File: config.mk
export PLATFORM = asap7
export DESIGN_NAME = pipe_ctrl_unit_flat
export DESIGN_NICKNAME = d
export VERILOG_FILES = /design/src/rtl/pipe_ctrl_unit_if.sv /design/src/rtl/pipe_ctrl_unit.sv /design/src/flat_wrapper.sv
export SDC_FILE = /design/constraint.sdc
export NUM_CORES = 1
export LEC_CHECK = 0
export BUFFER_PORTS_ARGS = -buffer_cell BUFx2_ASAP7_75t_R
export CAP_MARGIN = 20
export CORE_MARGIN = 1
export CORE_UTILIZATION = 49
export CORNER = WC
export DETAILED_ROUTE_END_ITERATION = 12
export GPL_ROUTABILITY_DRIVEN = 1
export PLACE_DENSITY_LB_ADDON = 0.05
export SYNTH_ARGS = -nofsm -noshare
export SYNTH_HDL_FRONTEND = slang
export SYNTH_SLANG_ARGS = --single-unit
File: constraint.sdc
# times in ps, capacitances in fF
create_clock -name clk_i -period 530 [get_ports clk_i]
set_input_delay 53 -clock clk_i [delete_from_list [all_inputs] [get_ports clk_i]]
set_output_delay 53 -clock clk_i [all_outputs]
set_load 5 [all_outputs]
File: src/rtl/pipe_ctrl_unit_if.sv
// rtl/pipe_ctrl_unit_if.sv - control-unit port bundle between ID-stage datapath and pipe_ctrl_unit
//
// Purpose: groups the opcode/register-field inputs and the hazard/control outputs
// of pipe_ctrl_unit so the datapath and the control unit connect through one port.
//
// Signals (direction as seen by the control unit, modport slave):
//   Op_i, IFID_Rs_i, IFID_Rt_i, IDEX_Rt_i, IDEX_Rd_i, Equal_i    in
//   PCWrite_o, IFIDWrite_o, IFFlush_o, PCSrc_o                    out  fetch/PC control
//   EX_RegDst_o, EX_ALUSrc_o, EX_ALUOp_o, EX_MemRead_o,
//   EX_RegWrite_o                                                 out  ID/EX copies
//   MEM_MemRead_o, MEM_MemWrite_o, MEM_RegWrite_o                 out  EX/MEM copies
//   WB_RegWrite_o, WB_MemtoReg_o                                  out  MEM/WB copies
// The master modport is the datapath side (drives the inputs, observes the outputs).

interface pipe_ctrl_unit_if #(
    parameter int ADDR_W = 5
) ();
    logic [5:0]        Op_i;
    logic [ADDR_W-1:0] IFID_Rs_i;
    logic [ADDR_W-1:0] IFID_Rt_i;
    logic [ADDR_W-1:0] IDEX_Rt_i;
    logic [ADDR_W-1:0] IDEX_Rd_i;
    logic              Equal_i;

    logic              PCWrite_o;
    logic              IFIDWrite_o;
    logic              IFFlush_o;
    logic [1:0]        PCSrc_o;
    logic              EX_RegDst_o;
    logic              EX_ALUSrc_o;
    logic [1:0]        EX_ALUOp_o;
    logic              EX_MemRead_o;
    logic              EX_RegWrite_o;
    logic              MEM_MemRead_o;
    logic              MEM_MemWrite_o;
    logic              MEM_RegWrite_o;
    logic              WB_RegWrite_o;
    logic              WB_MemtoReg_o;

    modport slave (
        input  Op_i, IFID_Rs_i, IFID_Rt_i, IDEX_Rt_i, IDEX_Rd_i, Equal_i,
        output PCWrite_o, IFIDWrite_o, IFFlush_o, PCSrc_o,
        output EX_RegDst_o, EX_ALUSrc_o, EX_ALUOp_o, EX_MemRead_o, EX_RegWrite_o,
        output MEM_MemRead_o, MEM_MemWrite_o, MEM_RegWrite_o,
        output WB_RegWrite_o, WB_MemtoReg_o
    );

    modport master (
        output Op_i, IFID_Rs_i, IFID_Rt_i, IDEX_Rt_i, IDEX_Rd_i, Equal_i,
        input  PCWrite_o, IFIDWrite_o, IFFlush_o, PCSrc_o,
        input  EX_RegDst_o, EX_ALUSrc_o, EX_ALUOp_o, EX_MemRead_o, EX_RegWrite_o,
        input  MEM_MemRead_o, MEM_MemWrite_o, MEM_RegWrite_o,
        input  WB_RegWrite_o, WB_MemtoReg_o
    );
endinterface

File: src/rtl/pipe_ctrl_unit.sv
// rtl/pipe_ctrl_unit.sv - pipelined MIPS main decoder with hazard stall and ID-stage branch/jump resolve
//
// Purpose: decodes the IF/ID opcode into a control bundle, carries it through
// ID/EX, EX/MEM and MEM/WB control registers, detects load-use and branch-operand
// hazards (stalling PC and IF/ID while bubbling ID/EX) and resolves beq/j in ID.
//
// Ports:
//   clk_i  in   core clock, rising edge
//   rst_i  in   synchronous active-high reset
//   bus    pipe_ctrl_unit_if.slave (opcode/register fields in, control out)
//
// Parameters:
//   ADDR_W      register-address width (must match the interface)
//   LOAD_STALL  bubble cycles per load-use hazard, 1..3
//
// Optional build macro CTRL_EXT_OPS_EN: adds bne (000101) and ori (001101).

module pipe_ctrl_unit #(
    parameter int ADDR_W     = 5,
    parameter int LOAD_STALL = 1
) (
    input  logic            clk_i,
    input  logic            rst_i,
    pipe_ctrl_unit_if.slave bus
);
    typedef struct packed {
        logic       reg_dst;
        logic       alu_src;
        logic       mem_to_reg;
        logic       reg_write;
        logic       mem_read;
        logic       mem_write;
        logic [1:0] alu_op;
    } ex_ctrl_t;

    typedef struct packed {
        logic mem_to_reg;
        logic reg_write;
        logic mem_read;
        logic mem_write;
    } mem_ctrl_t;

    typedef struct packed {
        logic mem_to_reg;
        logic reg_write;
    } wb_ctrl_t;

    localparam logic [ADDR_W-1:0] REG_ZERO      = '0;
    localparam logic [1:0]        LOAD_CNT_INIT = 2'(LOAD_STALL - 1);

    ex_ctrl_t          dec_ctrl;
    logic              dec_branch;
    logic              dec_jump;
    logic              dec_bne;
    logic              uses_rs;
    logic              uses_rt;

    ex_ctrl_t          ex_q;
    mem_ctrl_t         mem_q;
    wb_ctrl_t          wb_q;
    logic [1:0]        cnt;

    logic [ADDR_W-1:0] ex_dest;
    logic              load_use;
    logic              br_haz;
    logic              stall;
    logic              br_taken;

    // ID-stage decode; unknown opcodes fall through to the all-zero bundle.
    always_comb begin
        dec_ctrl   = '0;
        dec_branch = 1'b0;
        dec_jump   = 1'b0;
        dec_bne    = 1'b0;
        uses_rs    = 1'b0;
        uses_rt    = 1'b0;
        case (bus.Op_i)
            6'b000000: begin
                dec_ctrl.reg_dst   = 1'b1;
                dec_ctrl.reg_write = 1'b1;
                dec_ctrl.alu_op    = 2'b10;
                uses_rs            = 1'b1;
                uses_rt            = 1'b1;
            end
            6'b001000: begin
                dec_ctrl.alu_src   = 1'b1;
                dec_ctrl.reg_write = 1'b1;
                uses_rs            = 1'b1;
            end
            6'b100011: begin
                dec_ctrl.alu_src    = 1'b1;
                dec_ctrl.mem_to_reg = 1'b1;
                dec_ctrl.reg_write  = 1'b1;
                dec_ctrl.mem_read   = 1'b1;
                uses_rs             = 1'b1;
            end
            6'b101011: begin
                dec_ctrl.alu_src   = 1'b1;
                dec_ctrl.mem_write = 1'b1;
                uses_rs            = 1'b1;
                uses_rt            = 1'b1;
            end
            6'b000100: begin
                dec_ctrl.alu_op = 2'b01;
                dec_branch      = 1'b1;
                uses_rs         = 1'b1;
                uses_rt         = 1'b1;
            end
            6'b000010: begin
                dec_jump = 1'b1;
            end
`ifdef CTRL_EXT_OPS_EN
            6'b000101: begin
                dec_ctrl.alu_op = 2'b01;
                dec_branch      = 1'b1;
                dec_bne         = 1'b1;
                uses_rs         = 1'b1;
                uses_rt         = 1'b1;
            end
            6'b001101: begin
                dec_ctrl.alu_src   = 1'b1;
                dec_ctrl.reg_write = 1'b1;
                dec_ctrl.alu_op    = 2'b11;
                uses_rs            = 1'b1;
            end
`endif
            default: ;
        endcase
    end

    // Hazard detection and fetch control. A branch in ID compares register
    // values this cycle, so any producer still in EX must drain first.
    always_comb begin
        ex_dest  = ex_q.reg_dst ? bus.IDEX_Rd_i : bus.IDEX_Rt_i;
        load_use = ex_q.mem_read && (bus.IDEX_Rt_i != REG_ZERO) &&
                   ((uses_rs && (bus.IDEX_Rt_i == bus.IFID_Rs_i)) ||
                    (uses_rt && (bus.IDEX_Rt_i == bus.IFID_Rt_i)));
        br_haz   = dec_branch && ex_q.reg_write && (ex_dest != REG_ZERO) &&
                   ((ex_dest == bus.IFID_Rs_i) || (ex_dest == bus.IFID_Rt_i));
        stall    = load_use || br_haz || (cnt != 2'd0);
        br_taken = dec_branch && (dec_bne ? !bus.Equal_i : bus.Equal_i);

        bus.PCWrite_o   = !stall;
        bus.IFIDWrite_o = !stall;
        bus.IFFlush_o   = 1'b0;
        bus.PCSrc_o     = 2'b00;
        if (!stall) begin
            if (dec_jump) begin
                bus.PCSrc_o   = 2'b10;
                bus.IFFlush_o = 1'b1;
            end else if (br_taken) begin
                bus.PCSrc_o   = 2'b01;
                bus.IFFlush_o = 1'b1;
            end
        end
    end

    // cnt holds the extra bubbles still owed after the detecting cycle; the
    // back half of the pipe keeps advancing regardless of stalls.
    always_ff @(posedge clk_i) begin
        if (rst_i) begin
            ex_q  <= '0;
            mem_q <= '0;
            wb_q  <= '0;
            cnt   <= 2'd0;
        end else begin
            ex_q             <= stall ? '0 : dec_ctrl;
            mem_q.mem_to_reg <= ex_q.mem_to_reg;
            mem_q.reg_write  <= ex_q.reg_write;
            mem_q.mem_read   <= ex_q.mem_read;
            mem_q.mem_write  <= ex_q.mem_write;
            wb_q.mem_to_reg  <= mem_q.mem_to_reg;
            wb_q.reg_write   <= mem_q.reg_write;
            if (cnt != 2'd0) begin
                cnt <= cnt - 2'd1;
            end else if (load_use) begin
                cnt <= LOAD_CNT_INIT;
            end
        end
    end

    assign bus.EX_RegDst_o    = ex_q.reg_dst;
    assign bus.EX_ALUSrc_o    = ex_q.alu_src;
    assign bus.EX_ALUOp_o     = ex_q.alu_op;
    assign bus.EX_MemRead_o   = ex_q.mem_read;
    assign bus.EX_RegWrite_o  = ex_q.reg_write;
    assign bus.MEM_MemRead_o  = mem_q.mem_read;
    assign bus.MEM_MemWrite_o = mem_q.mem_write;
    assign bus.MEM_RegWrite_o = mem_q.reg_write;
    assign bus.WB_RegWrite_o  = wb_q.reg_write;
    assign bus.WB_MemtoReg_o  = wb_q.mem_to_reg;
endmodule

File: src/flat_wrapper.sv
// flat-port wrapper written by rule: the top's interface ports become plain ports
module pipe_ctrl_unit_flat 
#(
    parameter int ADDR_W     = 5,
    parameter int LOAD_STALL = 1
)
  (clk_i, rst_i, bus_Op_i, bus_IFID_Rs_i, bus_IFID_Rt_i, bus_IDEX_Rt_i, bus_IDEX_Rd_i, bus_Equal_i, bus_PCWrite_o, bus_IFIDWrite_o, bus_IFFlush_o, bus_PCSrc_o, bus_EX_RegDst_o, bus_EX_ALUSrc_o, bus_EX_ALUOp_o, bus_EX_MemRead_o, bus_EX_RegWrite_o, bus_MEM_MemRead_o, bus_MEM_MemWrite_o, bus_MEM_RegWrite_o, bus_WB_RegWrite_o, bus_WB_MemtoReg_o);
  pipe_ctrl_unit_if #(.ADDR_W(ADDR_W)) bus_i ();
  input  logic clk_i;
  input  logic rst_i;
  input wire logic [$bits(bus_i.Op_i)-1:0] bus_Op_i;
  input wire logic [$bits(bus_i.IFID_Rs_i)-1:0] bus_IFID_Rs_i;
  input wire logic [$bits(bus_i.IFID_Rt_i)-1:0] bus_IFID_Rt_i;
  input wire logic [$bits(bus_i.IDEX_Rt_i)-1:0] bus_IDEX_Rt_i;
  input wire logic [$bits(bus_i.IDEX_Rd_i)-1:0] bus_IDEX_Rd_i;
  input wire logic [$bits(bus_i.Equal_i)-1:0] bus_Equal_i;
  output wire logic [$bits(bus_i.PCWrite_o)-1:0] bus_PCWrite_o;
  output wire logic [$bits(bus_i.IFIDWrite_o)-1:0] bus_IFIDWrite_o;
  output wire logic [$bits(bus_i.IFFlush_o)-1:0] bus_IFFlush_o;
  output wire logic [$bits(bus_i.PCSrc_o)-1:0] bus_PCSrc_o;
  output wire logic [$bits(bus_i.EX_RegDst_o)-1:0] bus_EX_RegDst_o;
  output wire logic [$bits(bus_i.EX_ALUSrc_o)-1:0] bus_EX_ALUSrc_o;
  output wire logic [$bits(bus_i.EX_ALUOp_o)-1:0] bus_EX_ALUOp_o;
  output wire logic [$bits(bus_i.EX_MemRead_o)-1:0] bus_EX_MemRead_o;
  output wire logic [$bits(bus_i.EX_RegWrite_o)-1:0] bus_EX_RegWrite_o;
  output wire logic [$bits(bus_i.MEM_MemRead_o)-1:0] bus_MEM_MemRead_o;
  output wire logic [$bits(bus_i.MEM_MemWrite_o)-1:0] bus_MEM_MemWrite_o;
  output wire logic [$bits(bus_i.MEM_RegWrite_o)-1:0] bus_MEM_RegWrite_o;
  output wire logic [$bits(bus_i.WB_RegWrite_o)-1:0] bus_WB_RegWrite_o;
  output wire logic [$bits(bus_i.WB_MemtoReg_o)-1:0] bus_WB_MemtoReg_o;
  assign bus_i.Op_i = bus_Op_i;
  assign bus_i.IFID_Rs_i = bus_IFID_Rs_i;
  assign bus_i.IFID_Rt_i = bus_IFID_Rt_i;
  assign bus_i.IDEX_Rt_i = bus_IDEX_Rt_i;
  assign bus_i.IDEX_Rd_i = bus_IDEX_Rd_i;
  assign bus_i.Equal_i = bus_Equal_i;
  assign bus_PCWrite_o = bus_i.PCWrite_o;
  assign bus_IFIDWrite_o = bus_i.IFIDWrite_o;
  assign bus_IFFlush_o = bus_i.IFFlush_o;
  assign bus_PCSrc_o = bus_i.PCSrc_o;
  assign bus_EX_RegDst_o = bus_i.EX_RegDst_o;
  assign bus_EX_ALUSrc_o = bus_i.EX_ALUSrc_o;
  assign bus_EX_ALUOp_o = bus_i.EX_ALUOp_o;
  assign bus_EX_MemRead_o = bus_i.EX_MemRead_o;
  assign bus_EX_RegWrite_o = bus_i.EX_RegWrite_o;
  assign bus_MEM_MemRead_o = bus_i.MEM_MemRead_o;
  assign bus_MEM_MemWrite_o = bus_i.MEM_MemWrite_o;
  assign bus_MEM_RegWrite_o = bus_i.MEM_RegWrite_o;
  assign bus_WB_RegWrite_o = bus_i.WB_RegWrite_o;
  assign bus_WB_MemtoReg_o = bus_i.WB_MemtoReg_o;
  pipe_ctrl_unit #(.ADDR_W(ADDR_W), .LOAD_STALL(LOAD_STALL)) u_core (.clk_i(clk_i), .rst_i(rst_i), .bus(bus_i));
endmodule
Word level (Yosys, flattened, before mapping)
Index checks and enable logic that the tools add are counted.

cells by class
  reductions and logical operators = 23
  add/subtract/negate cells = 1
  mux-type cells = 19
  eq/ne operators = 9

operators by type and width
  kind                   count
  $eq A5 B5 Y1           4
  $mux W1                13
  $eq A6 B6 Y1 const B   2
  $reduce_bool A5 Y1     2
  $reduce_or A3 Y1       3
  $logic_and A1 B1 Y1    8
  $mux W2                4
  $eq A6 B2 Y1 const B   1
  $eq A6 B3 Y1 const B   1
  $eq A6 B4 Y1 const B   1
  $logic_not A6 Y1       1
  $mux W5                1
  $reduce_or A5 Y1       1
  $logic_or A1 B1 Y1     4
  $pmux W2 S2            1
  $reduce_bool A2 Y1     2
  $reduce_or A2 Y1       1
  $sub A2 B1 Y2 const B  1
  $logic_not A1 Y1       1

storage, ports and cells
  word-level logic and storage cells = 64
  register bits after elaboration = 14
  output and inout port bits = 16

Depth between registers and ports, before layout
  depth after elaboration = 9
  mapped depth = 8

Least setup slack after synthesis
OpenSTA, ideal clock, no wires.

  path kind = flip-flop to output port
  start = register u_core.ex_q (netlist bit u_core.bus.EX_RegDst_o)
  end = output port bus_PCWrite_o
  cell stages (with the launch flop) = 9
  buffers on the path = 1
  slack = -20.2 ps
  arrival = 497.2 ps
  path through = DFFHQNx1 -> INVx3 -> AO21x1 -> XOR2x2 -> OR5x1 -> OA21x2 -> OA21x2 -> AND3x1 -> BUFx2

on the way
  word-level cells in the longest chain between the ends = 7

RTL lines
  element                                                    RTL line                                      text
  start: declaration                                         pipe_ctrl_unit.sv:58                          ex_ctrl_t ex_q;
  start signal: assignment                                   pipe_ctrl_unit.sv:167                         ex_q <= stall ? '0 : dec_ctrl;
  $mux W5 (*)                                                pipe_ctrl_unit.sv:134                         ex_dest = ex_q.reg_dst ? bus.IDEX_Rd_i : bus.IDEX_Rt_i;
  $eq A5 B5 Y1 or $reduce_bool A5 Y1 (tied branches)         pipe_ctrl_unit.sv:139, pipe_ctrl_unit.sv:138
  $logic_or A1 B1 Y1 or $logic_and A1 B1 Y1 (tied branches)  pipe_ctrl_unit.sv:139, pipe_ctrl_unit.sv:138
  $logic_and A1 B1 Y1 (*)                                    pipe_ctrl_unit.sv:138                         br_haz = dec_branch && ex_q.reg_write && (ex_dest != REG_ZERO) &&
  $logic_or A1 B1 Y1 (*) (2 in a row)                        pipe_ctrl_unit.sv:140                         stall = load_use || br_haz || (cnt != 2'd0);
  $logic_not A1 Y1 (*)                                       --
  end: declaration                                           flat_wrapper.sv:17                            output wire logic [$bits(bus_i.PCWrite_o)-1:0] bus_PCWrite_o;

Mark *: on every way between the ends. The rest lies on a longest branch, timed or not.

Final worst setup path
  start = register u_core.ex_q (netlist bit u_core.bus.EX_RegDst_o)
  end = output port bus_PCWrite_o

on the way
  word-level cells in the longest chain between the ends = 7

RTL lines
  element                                                    RTL line                                      text
  $mux W5 (*)                                                pipe_ctrl_unit.sv:134
  $eq A5 B5 Y1 or $reduce_bool A5 Y1 (tied branches)         pipe_ctrl_unit.sv:139, pipe_ctrl_unit.sv:138
  $logic_or A1 B1 Y1 or $logic_and A1 B1 Y1 (tied branches)  pipe_ctrl_unit.sv:139, pipe_ctrl_unit.sv:138
  $logic_and A1 B1 Y1 (*)                                    pipe_ctrl_unit.sv:138
  $logic_or A1 B1 Y1 (*) (2 in a row)                        pipe_ctrl_unit.sv:140
  $logic_not A1 Y1 (*)                                       pipe_ctrl_unit.sv:143                         bus.PCWrite_o = !stall;

Marks and branches as above.

==> results.md <==
- The class of the most critical setup path is reg2out.
- Cells fill 69.96% of the core in the end.
- 45 I/O pins were placed.
- For this run, the total global-route usage over all layers was measured as 6.755%.
- The post-route antenna net violation count is 0.
- Of the post-synthesis cell area, the dominant cell type holds 28.54%.
- The required time of the worst setup path is 477 ps.
- The final layout contains 192 nets.
- The cell area that synthesis handed to floorplanning was 14.30 µm².
- Setup repair after global routing could not meet its margin everywhere.
- The final critical path takes up 111.6% of the cycle.
- The run finished, with violations left.
- The quantity of I/O buffers inserted on ports is 44.
- The number of different library cells used by synthesis comes to 22.
- For the pin with the worst max-slew slack, the measured transition is 105.3 ps.
- The total DRC errors in the routed layout is 0.
- For this block, the routed nets add up to 285 µm of wire.
- Timing would allow up to 1691 MHz.
- The buffer levels on the longest clock path is 2.
- The die covers 54.79 µm².
- After floorplanning, the core was sized to cover 27.43 µm².
- The most used cell along the critical path is OA21x2.
- Summed over all instances, the cell type with the most area after synthesis is DFFHQNx1.
- The time the worst path needs with I/O delays and setup is 591.5 ps.
- CTS saw 14 sinks.
- The signal arrival time at the worst endpoint is 538 ps.
- Power spread over the standard cell area amounts to 2859 nW/µm².
- The hold-fix buffer count after cts is 0.
- Synthesis produced a netlist whose cell count is 115.
- The number of nets in the synthesized netlist is 144.
- The pre-antenna-repair detailed-routing pass consisted of 2 iterations.
- In the post-synthesis netlist, the biggest area contributors are DFFHQNx1, XNOR2x2, XOR2x2.
- The worst-case IR drop observed on VDD is 1.966 mV.
- The headroom to the max-slew limit is 67.10%.
- The vertical die dimension is 7.402 µm.
- The floorplan has 19 rows.
- The number of violations reported at the end of detailed-routing iteration 0 is 15.
- The library cell used as clock root buffer is BUFx2.
- The number of register bits inferred by synthesis is 14.
- The count of maximum capacitance violations is 0.
- The number of buffers added by the clock tree synthesis step is 3.
- The global-route wire length before repair is 454 µm.
- On the final layout, the worst clock skew is 4.639 ps.
- The checks that failed: setup timing.
- Routability-driven placement finished with a final weighted congestion of 0.4823.
- The estimated wirelength of the detail-placed design is 241.5 µm.
- The kind of path behind the tightest hold check is in2reg.
- The number of global-route vias before repair is 1,163.
- Entering global routing, the biggest net connects 10 pins.
- The kind of capture point of the worst setup path is an output pin.
- The number of warnings printed during yosys synthesis is 1.
- The average footprint of a synthesized cell is 0.1244 µm².
- The H-tree depth is 1.
- Once routing completed, OpenROAD measured the worst setup slack at -61.48 ps.
- Summing internal, switching and leakage power gives 0.05485 mW.
- For this block, the via count after detailed routing is 1,178.
- The layout overhead on the synthesized area is 34.15%.
- The peak fanout along the critical path is 7.
- The worst setup path is launched from a flop.
- The per-cell routed wire length is 1.425 µm.
- The width of the die is 7.402 µm.
- The number of inserted diodes is 0.
- After clock tree synthesis, the clock-pin slew on the worst setup and hold paths is 39 ps.
- The CTS tree is built.
- Traced cell by cell, the critical path runs through AND2x2 > AO21x2 > XOR2x2 > OR5x1 > OA21x2 > OA21x2 > AND3x4 > BUFx6f.
- Setup violations remaining at the end of the flow were counted as 4.
- The critical-path cell with the highest stage delay is DFFHQNx1.
- The number of endpoints with negative hold slack in the final report came to 0.
- For this design the static power due to leakage is 235.4 nW.
- After detailed routing, the number of vias per cell comes to 5.890.
- After global routing the overflow that remains totals 0.
- After synthesis, flip-flops and latches occupy 28.54% of the total area.
- At the later pin of the worst-skew pair, clock insertion delay measures 62 ps.
- For this run, the slowest stage of the critical path takes 119 ps.
- The starting utilization of the core area is 52.15%.
- The number of max-slew violations in the final report is 0.
- In the final layout, the share of cells above drive strength 1 is 53.09%.
-- cells by family (layout without fill, tap and decap cells) --
family          Yosys count  count (layout)  synth area share [%]
compound gates           16              16                 10.91
xor+xnor                 20              20                 22.43
simple gates             44              44                 30.48
flops                    14              14                 28.54
buf+inv                  21              68                 7.645
-- power by group --
part	switching, mW	total (mW)	internal, mW
Combinational	0.00594	0.0151	0.00897
Clock	0.00776	0.0150	0.00719
Sequential	0.0000807	0.0248	0.0247
Total	0.0138	0.0549	0.0408
-- path summary, 6_finish.rpt --
check                               from                   endpoint  slack (ps)  cells past startpoint
hold reg to reg           u_core.ex_q[2]  u_core.bus.MEM_MemWrite_o          74                      1
hold / removal                     rst_i  u_core.bus.MEM_MemWrite_o          21                      2
setup reg to reg  u_core.bus.EX_RegDst_o   u_core.bus.EX_ALUOp_o[1]          33                      8
setup / recovery  u_core.bus.EX_RegDst_o              bus_PCWrite_o         -61                      8
-- worst max-delay path: cells and delay by family (launching register included) --
kind / cells / cell delay, ps
and+or+nand+nor: 3 / 163
DFF: 1 / 119
AOI/OAI and AO/OA: 3 / 119
xor gates and xnor gates: 1 / 42
buffers and inverters: 1 / 31
-- routing by layer --
| layer | track usage, % | vias up | wire length, µm | share of wire (%) |
|---|---|---|---|---|
| M1 | - | 482 | - | - |
| M2 | 14.17 | 605 | 103 | 36 |
| M3 | 12.81 | 66 | 127 | 45 |
| M4 | 3.272 | 25 | 33 | 12 |
| M5 | 3.018 | 0 | 20 | 7.0 |
| M6 | 0 | 0 | 0 | 0 |
| M7 | 0 | - | 0 | 0 |
-- cells in the mapped netlist (all sizes together) --
library cell / instances
AND2: 5
AND3: 9
AND4: 5
AND5: 5
AO21: 8
AOI21: 2
BUF: 5
DFFHQN: 14
INV: 16
NAND2: 1
NAND3: 1
NOR2: 8
NOR3: 2
OA21: 5
OAI21: 1
OR2: 1
OR3: 4
OR4: 1
OR5: 2
XNOR2: 12
XOR2: 8
-- flip-flops by register name (all words and copies together), names as in the netlist --
name / count
u_core.bus.EX_ALUOp_o: 2
u_core.cnt: 2
u_core.ex_q: 2
u_core.bus.EX_ALUSrc_o: 1
u_core.bus.EX_RegDst_o: 1
u_core.bus.EX_RegWrite_o: 1
u_core.bus.MEM_MemWrite_o: 1
u_core.bus.MEM_RegWrite_o: 1
u_core.bus.WB_MemtoReg_o: 1
u_core.bus.WB_RegWrite_o: 1
u_core.mem_q: 1
-- final cells by class --
cell class	count	area (µm²)
clock buffer	4	0.3353
fill	164	8.238
inverter	16	0.7290
multi-input combinational	80	9.258
sequential	14	4.082
tap	38	1.108
timing repair buffer	48	3.674
-- through the flow --
step                      setup TNS (ps)  setup WS, ps  instance area [µm²]  instances  hold slack (ps)
final                             -232.3        -61.48                19.19        200            20.57
after global placement                 0         11.89                18.44        193            71.63
after detailed placement               0         3.942                18.44        193            74.91
after floorplan                        0         2.449                14.49        115            56.29
after CTS                         -226.7        -60.04                19.19        200            20.85
after global routing              -273.6        -71.71                19.19        200            20.84
-- timing repair --
action / CTS / global route
pin swaps: 7 / 0
hold endpoints to repair: 0 / 0
setup buffers: 3 / 0
gates resized for setup: 9 / 0
setup endpoints to repair: 4 / 4
-- cell usage in the layout, fill, tap and decap left out, types with 2 or more instances in the layout --
cell      instances
AND5x1            5
AND4x1            5
NOR2x1            8
AND3x1            8
OA21x2            5
OR5x1             2
BUFx2            47
BUFx6f            2
AOI21x1           2
OR3x1             4
NOR3x1            2
INVx1            15
AND2x2            5
AO21x1            7
DFFHQNx1         14
BUFx3             2
XOR2x2            8
XNOR2x2          12
(Power assumes the default switching activity.)
